`config.mk`:
```
export PLATFORM = ihp-sg13g2
export DESIGN_NAME = ahb_error_satellite_flat
export DESIGN_NICKNAME = d
export VERILOG_FILES = /design/src/rtl/ahb_error_satellite_if.sv /design/src/rtl/ahb_error_satellite.sv /design/src/flat_wrapper.sv
export SDC_FILE = /design/constraint.sdc
export NUM_CORES = 1
export LEC_CHECK = 0
export BUFFER_PORTS_ARGS = -buffer_cell sg13g2_buf_4
export CAP_MARGIN = 0
export CORE_UTILIZATION = 31
export DETAILED_ROUTE_END_ITERATION = 12
export MAX_ROUTING_LAYER = Metal4
export PLACE_DENSITY = 0.81
export SLEW_MARGIN = 15
export SYNTH_ARGS = -nofsm -noshare
export SYNTH_HDL_FRONTEND = slang
export SYNTH_SLANG_ARGS = --single-unit
```
`constraint.sdc`:
```
create_clock -name clk -period 0.82 [get_ports clk]
set_input_delay 0.123 -clock clk [delete_from_list [all_inputs] [get_ports clk]]
set_output_delay 0.123 -clock clk [all_outputs]
set_load 0.05 [all_outputs]
```
`src/rtl/ahb_error_satellite_if.sv`:
```
// AHB-Lite slave-side bus bundle shared by the error satellite and its bus mux.
// The satellite only ever answers, so it sees the address-phase signals as inputs.
interface ahb_bus_if #(
  parameter int ADDR_W = 32,
  parameter int DATA_W = 32
);
  logic              hsel;
  logic [ADDR_W-1:0] haddr;
  logic [1:0]        htrans;
  logic              hwrite;
  logic              hready;
  logic [DATA_W-1:0] hrdata;
  logic              hreadyout;
  logic              hresp;

  modport satellite_to_mux (
    input  hsel,
    input  haddr,
    input  htrans,
    input  hwrite,
    input  hready,
    output hrdata,
    output hreadyout,
    output hresp
  );

  modport mux_to_satellite (
    output hsel,
    output haddr,
    output htrans,
    output hwrite,
    output hready,
    input  hrdata,
    input  hreadyout,
    input  hresp
  );
endinterface

```
`src/rtl/ahb_error_satellite.sv`:
```
// AHB-Lite default slave: answers every real transfer with a two-cycle ERROR after optional waits.
// Fault logging (sticky first address, saturating count) exists only with AHB_ERROR_SAT_FAULT_LOG_EN.
module ahb_error_satellite #(
  parameter int ADDR_W      = 32,
  parameter int WAIT_STATES = 0,
  parameter int CNT_W       = 16
) (
  input  logic                  clk,
  input  logic                  rst,
  ahb_bus_if.satellite_to_mux   abif,
  input  logic                  fault_clear,
  output logic                  fault_valid,
  output logic [ADDR_W-1:0]     fault_addr,
  output logic                  fault_write,
  output logic [CNT_W-1:0]      fault_count
);

  typedef enum logic [1:0] {
    IDLE = 2'd0,
    WAIT = 2'd1,
    ERR1 = 2'd2,
    ERR2 = 2'd3
  } state_t;

  // Counter is preloaded with WAIT_STATES-1 so WAIT lasts exactly WAIT_STATES cycles.
  localparam logic [3:0] WAIT_INIT = (WAIT_STATES > 0) ? 4'(WAIT_STATES - 1) : 4'd0;
  localparam state_t     LAUNCH    = (WAIT_STATES > 0) ? WAIT : ERR1;

  state_t     state_reg;
  state_t     state_next;
  logic [3:0] wait_cnt_reg;
  logic [3:0] wait_cnt_next;
  logic       accept;

  // Only IDLE and ERR2 can take a new address phase; hready is low bus-wide otherwise.
  assign accept = abif.hsel && abif.hready && abif.htrans[1] &&
                  ((state_reg == IDLE) || (state_reg == ERR2));

  assign abif.hrdata = '0;

  always_ff @(posedge clk or posedge rst) begin
    if (rst) begin
      state_reg    <= IDLE;
      wait_cnt_reg <= 4'd0;
    end else begin
      state_reg    <= state_next;
      wait_cnt_reg <= wait_cnt_next;
    end
  end

  always_comb begin
    state_next     = state_reg;
    wait_cnt_next  = wait_cnt_reg;
    abif.hreadyout = 1'b1;
    abif.hresp     = 1'b0;
    case (state_reg)
      IDLE: begin
        if (accept) begin
          state_next    = LAUNCH;
          wait_cnt_next = WAIT_INIT;
        end
      end
      WAIT: begin
        abif.hreadyout = 1'b0;
        if (wait_cnt_reg == 4'd0) begin
          state_next = ERR1;
        end else begin
          wait_cnt_next = wait_cnt_reg - 4'd1;
        end
      end
      ERR1: begin
        abif.hreadyout = 1'b0;
        abif.hresp     = 1'b1;
        state_next     = ERR2;
      end
      ERR2: begin
        abif.hresp = 1'b1;
        // A fault issued during the final ERROR cycle starts immediately, with no OKAY gap.
        if (accept) begin
          state_next    = LAUNCH;
          wait_cnt_next = WAIT_INIT;
        end else begin
          state_next = IDLE;
        end
      end
      default: begin
        state_next    = IDLE;
        wait_cnt_next = 4'd0;
      end
    endcase
  end

`ifdef AHB_ERROR_SAT_FAULT_LOG_EN
  logic              fault_valid_reg;
  logic [ADDR_W-1:0] fault_addr_reg;
  logic              fault_write_reg;
  logic [CNT_W-1:0]  fault_count_reg;
  logic              capture;
  logic              unused;

  // A clear in the same cycle as a new fault lets the new fault replace the record.
  assign capture = accept && (!fault_valid_reg || fault_clear);

  always_ff @(posedge clk or posedge rst) begin
    if (rst) begin
      fault_valid_reg <= 1'b0;
      fault_addr_reg  <= '0;
      fault_write_reg <= 1'b0;
      fault_count_reg <= '0;
    end else begin
      if (accept) begin
        fault_valid_reg <= 1'b1;
      end else if (fault_clear) begin
        fault_valid_reg <= 1'b0;
      end
      if (capture) begin
        fault_addr_reg  <= abif.haddr[ADDR_W-1:0];
        fault_write_reg <= abif.hwrite;
      end
      if (accept && (fault_count_reg != {CNT_W{1'b1}})) begin
        fault_count_reg <= fault_count_reg + {{(CNT_W-1){1'b0}}, 1'b1};
      end
    end
  end

  assign fault_valid = fault_valid_reg;
  assign fault_addr  = fault_addr_reg;
  assign fault_write = fault_write_reg;
  assign fault_count = fault_count_reg;
  assign unused      = abif.htrans[0];
`else
  logic unused;

  assign fault_valid = 1'b0;
  assign fault_addr  = '0;
  assign fault_write = 1'b0;
  assign fault_count = '0;
  assign unused      = ^{fault_clear, abif.haddr, abif.hwrite, abif.htrans[0]};
`endif

endmodule

```
`src/flat_wrapper.sv`:
```
// flat-port wrapper written by rule: the top's interface ports become plain ports
module ahb_error_satellite_flat 
#(
  parameter int ADDR_W      = 32,
  parameter int WAIT_STATES = 0,
  parameter int CNT_W       = 16
)
  (clk, rst, fault_clear, fault_valid, fault_addr, fault_write, fault_count, abif_hsel, abif_haddr, abif_htrans, abif_hwrite, abif_hready, abif_hrdata, abif_hreadyout, abif_hresp);
  ahb_bus_if #(.ADDR_W(ADDR_W), .DATA_W(32)) abif_i ();
  input  logic clk;
  input  logic rst;
  input  logic fault_clear;
  output logic fault_valid;
  output logic [ADDR_W-1:0] fault_addr;
  output logic fault_write;
  output logic [CNT_W-1:0] fault_count;
  input wire logic [$bits(abif_i.hsel)-1:0] abif_hsel;
  input wire logic [$bits(abif_i.haddr)-1:0] abif_haddr;
  input wire logic [$bits(abif_i.htrans)-1:0] abif_htrans;
  input wire logic [$bits(abif_i.hwrite)-1:0] abif_hwrite;
  input wire logic [$bits(abif_i.hready)-1:0] abif_hready;
  output wire logic [$bits(abif_i.hrdata)-1:0] abif_hrdata;
  output wire logic [$bits(abif_i.hreadyout)-1:0] abif_hreadyout;
  output wire logic [$bits(abif_i.hresp)-1:0] abif_hresp;
  assign abif_i.hsel = abif_hsel;
  assign abif_i.haddr = abif_haddr;
  assign abif_i.htrans = abif_htrans;
  assign abif_i.hwrite = abif_hwrite;
  assign abif_i.hready = abif_hready;
  assign abif_hrdata = abif_i.hrdata;
  assign abif_hreadyout = abif_i.hreadyout;
  assign abif_hresp = abif_i.hresp;
  ahb_error_satellite #(.ADDR_W(ADDR_W), .WAIT_STATES(WAIT_STATES), .CNT_W(CNT_W)) u_core (.clk(clk), .rst(rst), .abif(abif_i), .fault_clear(fault_clear), .fault_valid(fault_valid), .fault_addr(fault_addr), .fault_write(fault_write), .fault_count(fault_count));
endmodule
```
`ihp-sg13g2_excerpts/config.mk`:
```
# Some lines of ihp-sg13g2/config.mk
# A value set with ?= is a default, which the design's own settings replace.
export DONT_USE_CELLS += \
sg13g2_lgcp_1 \
sg13g2_sighold \
sg13g2_slgcp_1 \
sg13g2_dfrbp_2
export MIN_ROUTING_LAYER    ?= Metal2
export MAX_ROUTING_LAYER    ?= Metal5
```
`ihp-sg13g2_excerpts/tech.lef`:
```
# Some lines of ihp-sg13g2/lef/sg13g2_tech.lef
LAYER Metal2
  TYPE ROUTING ;
  DIRECTION VERTICAL ;
  PITCH 0.48 ;
  WIDTH 0.20 ;
END Metal2
LAYER Metal3
  TYPE ROUTING ;
  DIRECTION HORIZONTAL ;
  PITCH 0.42 ;
  WIDTH 0.20 ;
END Metal3
LAYER Metal4
  TYPE ROUTING ;
  DIRECTION VERTICAL ;
  PITCH 0.48 ;
  WIDTH 0.20 ;
END Metal4
LAYER Metal5
  TYPE ROUTING ;
  DIRECTION HORIZONTAL ;
  PITCH 0.42 ;
  WIDTH 0.20 ;
END Metal5
# Some lines of ihp-sg13g2/lef/sg13g2_stdcell.lef
SITE CoreSite
  CLASS CORE ;
  SIZE 0.48 BY 3.78 ;
END CoreSite
```
`ihp-sg13g2_excerpts/setRC.tcl`:
```
# Some lines of ihp-sg13g2/setRC.tcl
# Resistance in kohm and capacitance in pF, per um of wire. Final timing uses extracted values instead.
set_layer_rc -layer Metal2 -resistance 2.53519E-03 -capacitance 1.69121E-04
set_layer_rc -layer Metal3 -resistance 1.54329E-03 -capacitance 1.82832E-04
set_layer_rc -layer Metal4 -resistance 6.31424E-04 -capacitance 1.66454E-04
set_layer_rc -layer Metal5 -resistance 6.84051E-04 -capacitance 8.57431E-05
set_wire_rc -signal -resistance 2.07259E-03 -capacitance 1.73072E-04
set_wire_rc -clock -resistance 2.48603E-03 -capacitance 1.44812E-04
```
`ihp-sg13g2_excerpts/cells.lib`:
```
/* Excerpt of the cell library that the flow read, with its values unchanged. Cells: for some kinds
   of gate, the type with the most total area after synthesis (run 1). Some cells of the worst setup
   path after layout (run 1) are included. Delay tables are given for some arcs of that path, cut to
   the rows and columns near its slews and loads. Everything else is left out. */
/* ihp-sg13g2/lib/sg13g2_stdcell_typ_1p20V_25C.lib */
library (sg13g2_stdcell_typ_1p20V_25C) {
  delay_model : table_lookup;
  capacitive_load_unit (1,pf);
  leakage_power_unit : "1pW";
  time_unit : "1ns";
  voltage_unit : "1V";
  input_threshold_pct_fall : 50;
  input_threshold_pct_rise : 50;
  nom_temperature : 25;
  nom_voltage : 1.2;
  output_threshold_pct_fall : 50;
  output_threshold_pct_rise : 50;
  slew_lower_threshold_pct_fall : 20;
  slew_lower_threshold_pct_rise : 20;
  slew_upper_threshold_pct_fall : 80;
  slew_upper_threshold_pct_rise : 80;
  operating_conditions (sg13g2_stdcell_typ_1p20V_25C) {
    process : 1;
    temperature : 25;
    voltage : 1.2;
  }
  lu_table_template (TIMING_DELAY_7x7ds1) {
    variable_1 : input_net_transition;
    variable_2 : total_output_net_capacitance;
  }
  cell (sg13g2_and2_1) {
    area : 9.072;
    cell_leakage_power : 137.61;
    pin (X) {
      direction : "output";
      function : "(A*B)";
    }
    pin (A) {
      direction : "input";
      capacitance : 0.00254256;
    }
    pin (B) {
      direction : "input";
      capacitance : 0.00253612;
    }
  }
  cell (sg13g2_buf_1) {
    area : 7.2576;
    cell_leakage_power : 110.317;
    pin (X) {
      direction : "output";
      function : "A";
    }
    pin (A) {
      direction : "input";
      capacitance : 0.00226339;
    }
  }
  cell (sg13g2_buf_8) {
    area : 23.5872;
    pin (X) {
      direction : "output";
      function : "A";
      timing () {
        related_pin : "A";
        timing_sense : positive_unate;
        timing_type : combinational;
        cell_fall (TIMING_DELAY_7x7ds1) {
          index_1 ("0.0186, 0.0966");
          index_2 ("0.001, 0.1872");
          values ( \
            "0.0630408, 0.128584", \
            "0.100198, 0.166951" \
          );
        }
      }
    }
    pin (A) {
      direction : "input";
      capacitance : 0.00856578;
    }
  }
  cell (sg13g2_dfrbpq_1) {
    area : 48.9888;
    cell_leakage_power : 510.516;
    pin (Q) {
      direction : "output";
      function : "IQ";
    }
    pin (CLK) {
      direction : "input";
      capacitance : 0.00276968;
    }
    pin (D) {
      direction : "input";
      capacitance : 0.00141962;
    }
    pin (RESET_B) {
      direction : "input";
      capacitance : 0.00508666;
    }
    ff (IQ,IQN) {
      clear : "RESET_B'";
      clocked_on : "CLK";
      next_state : "D";
    }
  }
  cell (sg13g2_dfrbpq_2) {
    area : 50.8032;
    pin (Q) {
      direction : "output";
      function : "IQ";
      timing () {
        related_pin : "CLK";
        timing_sense : non_unate;
        timing_type : rising_edge;
        cell_rise (TIMING_DELAY_7x7ds1) {
          index_1 ("0.0186, 0.0966");
          index_2 ("0.001, 0.0468");
          values ( \
            "0.167479, 0.239245", \
            "0.205028, 0.276785" \
          );
        }
      }
    }
    pin (CLK) {
      direction : "input";
      capacitance : 0.00277906;
    }
    pin (D) {
      direction : "input";
      capacitance : 0.00142328;
    }
    pin (RESET_B) {
      direction : "input";
      capacitance : 0.00513072;
    }
    ff (IQ,IQN) {
      clear : "RESET_B'";
      clocked_on : "CLK";
      next_state : "D";
    }
  }
  cell (sg13g2_nand3_1) {
    area : 9.072;
    cell_leakage_power : 87.1848;
    pin (Y) {
      direction : "output";
      function : "!(A*B*C)";
    }
    pin (A) {
      direction : "input";
      capacitance : 0.00287977;
    }
    pin (B) {
      direction : "input";
      capacitance : 0.00300949;
    }
    pin (C) {
      direction : "input";
      capacitance : 0.00297917;
    }
  }
  cell (sg13g2_nor2_2) {
    area : 10.8864;
    pin (Y) {
      direction : "output";
      function : "!(A+B)";
      timing () {
        related_pin : "B";
        timing_sense : negative_unate;
        timing_type : combinational;
        cell_fall (TIMING_DELAY_7x7ds1) {
          index_1 ("0.0186, 0.0966");
          index_2 ("0.001, 0.0234");
          values ( \
            "0.0197571, 0.0476104", \
            "0.0386333, 0.0870498" \
          );
        }
      }
    }
    pin (A) {
      direction : "input";
      capacitance : 0.00580332;
    }
    pin (B) {
      direction : "input";
      capacitance : 0.00560432;
    }
  }
  cell (sg13g2_nor2b_2) {
    area : 12.7008;
    pin (Y) {
      direction : "output";
      function : "!(A+!B_N)";
      timing () {
        related_pin : "B_N";
        timing_sense : positive_unate;
        timing_type : combinational;
        cell_rise (TIMING_DELAY_7x7ds1) {
          index_1 ("0.0186, 0.0966");
          index_2 ("0.001, 0.0468, 0.078");
          values ( \
            "0.0785573, 0.213982, 0.30378", \
            "0.116584, 0.252127, 0.34221" \
          );
        }
      }
    }
    pin (A) {
      direction : "input";
      capacitance : 0.00567165;
    }
    pin (B_N) {
      direction : "input";
      capacitance : 0.00268047;
    }
  }
}
```
======== The excerpt's cells in the synthesized netlist (run 1) ========
cells by type
  library cell      number  area of all instances (µm²)
  buf_1             82      595.1
  dfrbpq_1          6       293.9
  nand3_1           6       54.4
  and2_1            4       36.3
  nor2b_2           1       12.7
  other types (15)  25      232.2
  total             124     1,224.6

======== Worst setup path after layout (run 1), arc by arc ========
With extracted wires. A load is pins plus wire; the timer also models wire resistance, so a delay can differ from the table's value at that load.
launch
  path type ............................... register -> output
  clock arrival at the launching flip-flop .. 0.1372 ns
arc by arc
  library cell  pins      edges         input wire delay (ns)  slew at the input (ns)  fanout  load capacitance (pF)  cell delay (ns)  arrival at the output (ns)
  dfrbpq_2      CLK to Q  rise to rise  0.0000                 0.0346                  8       0.0377                 0.2322           0.3694
  nor2b_2       B_N to Y  rise to rise  0.0007                 0.0868                  3       0.0122                 0.1449           0.5150
  nor2_2        B to Y    rise to fall  0.0001                 0.0709                  2       0.0154                 0.0590           0.5740
  buf_8         A to X    fall to fall  0.0002                 0.0434                  1       0.0549                 0.0934           0.6677
at the end point
  arrival time ............................ 0.6686 ns
  data required time ...................... 0.6970 ns
  setup slack ............................. 0.0284 ns

==> results.toml, run 1 <==
[layout]
final_cell_mix = "tielo, buf_1, nand3_1"
final_nets = 181
area_growth_pct = 15.3
final_common_cell = "tielo"
stdcell_area_um2 = 1410
drive_gt1_frac = 0.107
fin_cells = 140
n_antenna_cell = 0
largest_reg_flops = 4

[hold_path]
worstHoldEndpoint = "u_core.state_reg[1]"
holdCritPathClass = "primary input to flip-flop"
hp-start = "abif_hsel"
holdPathStages = 3

[placement]
portBuffers = 6
post_dp_cell_area_um2 = 1340
hpwl_um = 2600
gp_congestion = 0.735
placedCellCount = 133
dp_worst_setup_slack_ns = 0.0681

[setup_path]
cp-start-kind = "flip-flop"
timing.rr.start = "u_core.wait_cnt_reg[2]"
worstPathMaxFanout = 8
r2r_end = "u_core.state_reg[0]"
worstPathRequired_ns = 0.70
r2r_cells = 3
cp-end-kind = "output pin"
path_class = "flip-flop to output pin"
crit_arrival_ns = 0.67
reg2reg_slack_ns = 0.05

[timing]
layout_setup_ws_ns = 0.0284
relSlewSlack = 0.917
period_minus_slack_ns = 0.792
finalSetupViolCount = 0
slew_viol_final = 0
drv_fanout = 0
worst_slew_pin_slew_ns = 0.209
fmax_mhz = 1260
hold_ws_ns = 0.243
finalHoldViolations = 0
fin_crit_sh = 0.965
grt_setup_unrepaired = "yes"
finalSetupTns_ns = 0
skew_ns = 0.00342

[drt]
wire_per_inst_um = 20.4
wl_metal2_um = 1580
metal4_length_um = 0
drc = 0
dr.pass1.iters = 3
wirelength_um = 2850
vias = 448
viasPerCell = 3.20
metal3_length_um = 1270
ant_nets = 0
drt_iter0_markers = 25

[power_and_ir_drop]
peakVddDrop_mv = 3.10
pwr_density_cell_nw_per_um2 = 1350
p_leak_nw = 148

[synthesis]
ys_seq_area_frac = 0.240
ys_ff_latch = 6
yosysWarnings = 1
synthCells = 124
synth.avg_cell_area_um2 = 9.88
netlist-cell-type-count = 20
syn_area_um2 = 1220

[global_route]
grt-ovfl-total = 0
antenna_found_initial = 0
use_metal2 = 0.0985
metal4_usage = 0
grt_first_pass_wirelength_um = 4010
grt_max_degree = 9
grt-busiest-layer = "Metal2"
use_metal3 = 0.0634
grt_usage = 0.0549
grt_pass1_vias = 540

[clocking]
clockRootBuffer = "buf_2"
clock_path_buffers = 2
cts_max_level = 1
hold_buffers = 0
clkLatencyLatePin_ns = 0.14
clk_pin_slew_ns = 0.03
cts_tree = "built"
numCtsBuffers = 3
cts.sinks = 6

[die]
io_pins = 124
taps = 0
row_count = 16
core-area_um2 = 3770
die_w_um = 97.9
initial_core_util = 0.325
dieHeight_um = 97.9
die-area_um2 = 9580

[flow_run]
drv_cap = 0

[outcome]
status = "finished clean"
==> worst max-delay path by stage <==
| stage | cells past startpoint | slack (ns) | from | end |
|---|---|---|---|---|
| 5_1_grt | 3 | -0.04 | u_core.state_reg[1] | abif_hreadyout |
| 4_1_cts | 3 | 0.01 | u_core.state_reg[1] | abif_hreadyout |
| 6_report | 3 | 0.03 | u_core.state_reg[1] | abif_hreadyout |
| 3_5_place_dp | 3 | 0.07 | u_core.state_reg[0] | u_core.state_reg[0] |
| 3_3_place_gp | 3 | 0.06 | u_core.wait_cnt_reg[2] | u_core.state_reg[0] |
| 2_1_floorplan | 3 | 0.01 | u_core.state_reg[1] | u_core.state_reg[1] |
==> worst max-delay path, stage by stage, from the launching register on <==
cell      delay, ns
dfrbpq_2       0.23
nor2b_2        0.14
nor2_2         0.06
buf_8          0.09
==> final cells by class <==
type | count | area [um^2]
Clock buffer | 4 | 34.5
Fill cell | 259 | 2360
Inverter | 2 | 10.9
Multi-Input combinational cell | 33 | 325
Sequential cell | 6 | 298
Tie cell | 82 | 595
Timing Repair Buffer | 13 | 149
==> per-stage QoR <==
step / utilization / total power [mW]
final: 0.374 / 1.91
after global routing: 0.374 / 2.04
after CTS: 0.367 / 1.83
after detailed placement: 0.355 / 1.66
after global placement: 0.355 / 1.66
after floorplan: - / 1.54
==> cell families (layout without fill, tap and decap cells) <==
family          after synthesis  in the layout  share of synthesized area
buf+inv                      84             19                      0.495
flops                         6              6                      0.240
simple gates                 25             25                      0.194
other cells                   1             82                    0.00593
compound gates                8              8                     0.0651
==> cells in the mapped netlist <==
master / instances / area (um^2)
dfrbpq_1: 6 / 294
buf_1: 82 / 595
tielo: 1 / 7.26
nand3b_1: 2 / 25.4
nor2b_1: 3 / 27.2
nand2_1: 1 / 7.26
a21oi_1: 2 / 18.1
or4_1: 1 / 14.5
nor3_1: 1 / 9.07
nor2_1: 3 / 21.8
a22oi_1: 2 / 21.7
o21ai_1: 3 / 27.2
nor2b_2: 1 / 12.7
nand2b_1: 1 / 9.07
a21o_1: 1 / 12.7
and2_1: 4 / 36.3
nand4_1: 1 / 10.9
or2_1: 1 / 9.07
inv_1: 2 / 10.9
nand3_1: 6 / 54.4
==> repair_timing <==
| action | in CTS | in global routing |
|---|---|---|
| setup endpoints to repair | 1 | 5 |
| gates resized for setup | 2 | 2 |
| setup buffers | 1 | 2 |
==> where the power goes <==
| group | switching (mW) | internal, mW |
|---|---|---|
| sequential | 0.0960 | 0.603 |
| clock | 0.0608 | 0.0853 |
| combinational | 0.713 | 0.353 |
| total | 0.870 | 1.04 |
==> metal layers <==
| metal | vias up | share of wire |
|---|---|---|
| Metal5 | - | 0 |
| Metal4 | 0 | 0 |
| Metal3 | 2 | 0.45 |
| Metal2 | 181 | 0.55 |
| Metal1 | 265 | - |
(Power assumes the default switching activity.)
==> run 2, diff against run 1 <==
==> constraint.sdc (replaced) <==
create_clock -name clk -period 0.82 [get_ports clk]
set_input_delay 0.164 -clock clk [delete_from_list [all_inputs] [get_ports clk]]
set_output_delay 0.164 -clock clk [all_outputs]
set_load 0.05 [all_outputs]
==> run 2 against run 1 <==
Worst hold slack gained 0.038 ns. Sequential share of layout area is 0.50 points lower. Register-to-register slack about the same. Die area did not move. Critical path depth stayed put. Fmax increased by 0.54%. Combinational power up 7%.
==> results.toml, run 2 (synthesized netlist as in run 1, its figures left out) <==
[outcome]
status = "finished clean"

[global_route]
antenna_found_initial = 0
grt-ovfl-total = 0
grt_max_degree = 8
grt_first_pass_wirelength_um = 4050
grt_usage = 0.0554
grt_pass1_vias = 524

[drt]
viasPerCell = 3.29
drc = 0
ant_nets = 0
wirelength_um = 2980
drt_iter0_markers = 12
vias = 477
dr.pass1.iters = 4
wire_per_inst_um = 20.5

[layout]
final_nets = 186
n_antenna_cell = 0
final_cell_mix = "tielo, buf_1, nand3_1"
stdcell_area_um2 = 1450
area_growth_pct = 18.1
multi_input_area_um2 = 325
final_common_cell = "tielo"
n_fill_cell = 264
largest_reg_flops = 4
regArea_um2 = 298
drive_gt1_frac = 0.0966

[timing]
fmax_mhz = 1270
relSlewSlack = 0.919
finalHoldViolations = 0
finalSetupViolCount = 0
finalSetupTns_ns = 0
fin_crit_sh = 0.960
worst_slew_pin_slew_ns = 0.204
slew_viol_final = 0
drv_fanout = 0
skew_ns = 0.00354
period_minus_slack_ns = 0.787

[setup_path]
cp-end-kind = "output pin"
worstPathMaxFanout = 4
r2r_cells = 3
reg2reg_slack_ns = 0.04
path_class = "flip-flop to output pin"
crit_arrival_ns = 0.62
worstPathRequired_ns = 0.66
cp-start-kind = "flip-flop"

[power_and_ir_drop]
pwr_density_cell_nw_per_um2 = 1360
peakVddDrop_mv = 3.20
p_leak_nw = 146

[placement]
hpwl_um = 2580
post_dp_cell_area_um2 = 1350
portBuffers = 6
gp_congestion = 0.735

[clocking]
hold_buffers = 0
cts.sinks = 6
clk_pin_slew_ns = 0.03
numCtsBuffers = 3
clkLatencyLatePin_ns = 0.14
cts_max_level = 1
clockRootBuffer = "buf_2"
cts_tree = "built"
clock_path_buffers = 2

[hold_path]
holdCritPathClass = "primary input to flip-flop"
holdPathStages = 3

[flow_run]
drv_cap = 0

[die]
die_w_um = 97.9
die-area_um2 = 9580
taps = 0
initial_core_util = 0.325
core-area_um2 = 3770
dieHeight_um = 97.9
io_pins = 124
row_count = 16
run 2: changes by cell type in the layout (fill, tap and decap cells not counted):
cell	change
buf_1	+6
buf_2	-1
run 2: path summary, 6_finish.rpt:
kind,startpoint,end
max in group asynchronous,rst,u_core.wait_cnt_reg[1]
min in group asynchronous,rst,u_core.wait_cnt_reg[0]
hold / removal,abif_hsel,u_core.state_reg[1]
hold reg to reg,u_core.wait_cnt_reg[2],u_core.wait_cnt_reg[2]
setup / recovery,u_core.state_reg[1],abif_hreadyout
setup reg to reg,u_core.wait_cnt_reg[2],u_core.state_reg[0]
run 2: where the power goes:
part / total [mW] / switching, mW / internal (mW)
clock network: 0.146 / 0.0608 / 0.0853
logic: 1.14 / 0.756 / 0.380
registers: 0.685 / 0.0822 / 0.603
total: 1.97 / 0.899 / 1.07
run 2: through the flow:
stage	power, mW	util	hold WS (ns)	setup slack [ns]	instances
2_1_floorplan	1.54	-	0.291	0.0134	205
3_3_place_gp	1.67	0.357	0.344	0.0470	134
3_5_place_dp	1.66	0.357	0.341	0.0571	134
4_1_cts	1.90	0.377	0.277	0.0212	142
5_1_grt	2.09	0.383	0.311	-0.00785	145
6_report	1.97	0.383	0.281	0.0326	145
run 2: area by class of cell:
cell class | instances | area share
clock buffers | 4 | 0.0238
repair buffers | 18 | 0.127
inverters | 2 | 0.00753
tie cells | 82 | 0.412
flip-flops and latches | 6 | 0.206
multi-input cells | 33 | 0.225
run 2: repair_timing:
item                       CTS  global route
setup buffers                4             3
resized for setup            3             0
setup endpoints to repair    1             3
pin swaps                    0             2
gates cloned                 0             0
run 2: worst max-delay path, stage by stage (launching register included):
cell and delay [ns]:
dfrbpq_2 0.20, nor2b_2 0.09, nor2_2 0.09, buf_8 0.11
run 2: metal layers:
layer,up-vias,part of all wire,global-route usage,wire [um]
Metal5,-,0,-,0
Metal4,0,0.012,0,35
Metal3,9,0.44,0.0630,1300
Metal2,192,0.55,0.101,1650
Metal1,276,-,-,-
==> run 3, diff against run 2 <==
--- a/config.mk
+++ b/config.mk
@@ -10,7 +10,7 @@
 export CORE_UTILIZATION = 31
 export DETAILED_ROUTE_END_ITERATION = 12
 export MAX_ROUTING_LAYER = Metal4
-export PLACE_DENSITY = 0.81
+export PLACE_DENSITY_LB_ADDON = 0.12
 export SLEW_MARGIN = 15
 export SYNTH_ARGS = -nofsm -noshare
 export SYNTH_HDL_FRONTEND = slang
==> run 3 against run 2 <==
Critical path depth did not move. Via count grew 0.84%. Cell count unchanged. Register-to-register slack better by 0.03 ns. First-iteration DRC count is 140% higher. Clock skew decreased by 0.0024 ns. Sequential power increased by 0.6%. Cell area up 0.38%. Non-clock buffer count unchanged. Wire length up 0.87%.
==> results.toml, run 3 (synthesized netlist as in run 1, its figures left out) <==
[outcome]
status = "finished clean"

[die]
io_pins = 124
row_count = 16
die_w_um = 97.9
dieHeight_um = 97.9
die-area_um2 = 9580
taps = 0
initial_core_util = 0.325
core-area_um2 = 3770

[timing]
finalHoldViolations = 0
layout_setup_ws_ns = 0.0246
worst_slew_pin_slew_ns = 0.219
slew_viol_final = 0
finalSetupViolCount = 0
skew_ns = 0.00110
period_minus_slack_ns = 0.795
drv_fanout = 0
grt_setup_unrepaired = "yes"
relSlewSlack = 0.913
fin_crit_sh = 0.970
fmax_mhz = 1260
hold_ws_ns = 0.301
finalSetupTns_ns = 0

[clocking]
clock_path_buffers = 2
cts.sinks = 6
cts_max_level = 1
clkLatencyLatePin_ns = 0.14
hold_buffers = 0
clk_pin_slew_ns = 0.04
numCtsBuffers = 3
cts_tree = "built"
clockRootBuffer = "buf_2"

[setup_path]
r2r_cells = 3
timing.rr.start = "u_core.wait_cnt_reg[3]"
crit_arrival_ns = 0.63
worstPathMaxFanout = 5
reg2reg_slack_ns = 0.07
path_class = "flip-flop to output pin"
r2r_end = "u_core.state_reg[0]"
worstPathRequired_ns = 0.66
cp-start-kind = "flip-flop"
cp-end-kind = "output pin"

[power_and_ir_drop]
p_switching_uw = 893
seqPwrFrac = 0.350
peakVddDrop_mv = 11.1
finalPower_mw = 1.97
p_sw_frac = 0.454
p_leak_nw = 148
pwr_density_cell_nw_per_um2 = 1360
clock_power_share = 0.077
combPwrFrac = 0.573
internal_power_mw = 1.08

[layout]
n_fill_cell = 256
multi_input_area_um2 = 327
largest_reg_flops = 4
fin_cells = 145
stdcell_area_um2 = 1450
final_cell_mix = "tielo, buf_1, nand3_1"
n_antenna_cell = 0
fin_util = 0.385
area_growth_pct = 18.5
final_nets = 186
regArea_um2 = 299
final_common_cell = "tielo"
drive_gt1_frac = 0.117

[placement]
post_dp_cell_area_um2 = 1350
dp_worst_setup_slack_ns = 0.0328
hpwl_um = 2700
portBuffers = 6
placedCellCount = 135
gp_congestion = 0.712

[drt]
viasPerCell = 3.32
drt_iter0_markers = 29
ant_nets = 0
drc = 0
wirelength_um = 3000
wire_per_inst_um = 20.7
dr.pass1.iters = 2
vias = 481

[global_route]
grt_first_pass_wirelength_um = 4100
antenna_found_initial = 0
grt_pass1_vias = 558
grt_max_degree = 7
grt-ovfl-total = 0
grt_usage = 0.0584

[hold_path]
worstHoldEndpoint = "u_core.wait_cnt_reg[2]"
holdCritPathClass = "primary input to flip-flop"
holdPathStages = 4
hp-start = "abif_hsel"

[flow_run]
drv_cap = 0
-- run 3: cell types whose count changed in the layout (fill, tap and decap cells not counted) --
cell,change
buf_2,+1
dfrbpq_2,+1
and2_2,+1
dfrbpq_1,-1
and2_1,-1
buf_1,-1
-- run 3: timing repair --
action                     in CTS  in global routing
resized for setup               3                  3
pin swaps                       0                  2
gates cloned                    0                  0
setup endpoints to repair       1                  4
setup buffers                   2                  4
-- run 3: final cells by class --
cell class	instances	share of cell area
tie	82	0.410
multi-input combinational	33	0.225
clock buffer	4	0.0238
timing repair buffer	18	0.128
sequential	6	0.206
inverter	2	0.00750
-- run 3: worst max-delay path by stage --
stage | start | endpoint | slack [ns] | cells after the start
after floorplan | u_core.state_reg[1] | u_core.state_reg[1] | 0.01 | 3
after global placement | abif_htrans[1] | u_core.wait_cnt_reg[0] | 0.05 | 4
after detailed placement | abif_htrans[1] | u_core.wait_cnt_reg[2] | 0.03 | 4
after CTS | u_core.state_reg[1] | abif_hreadyout | 0.01 | 3
after global routing | u_core.state_reg[1] | abif_hreadyout | -0.02 | 3
final | u_core.state_reg[1] | abif_hreadyout | 0.02 | 3
-- run 3: power by group through the flow --
stage	Combinational [mW]	Clock (mW)	Sequential (mW)
after floorplan	0.813	0	0.729
after global placement	0.985	0	0.694
after detailed placement	0.988	0	0.690
after global routing	1.22	0.173	0.702
after CTS	1.05	0.159	0.694
final	1.13	0.152	0.689
-- run 3: worst max-delay path, stage by stage, from the launching register on --
cell	delay (ns)
dfrbpq_2	0.20
nor2b_2	0.10
nor2_2	0.08
buf_8	0.10
-- run 3: metal layers --
| layer | GRT usage | routed length (um) |
|---|---|---|
| Metal2 | 0.0985 | 1570 |
| Metal5 | - | 0 |
| Metal3 | 0.0719 | 1420 |
| Metal4 | 0 | 12 |
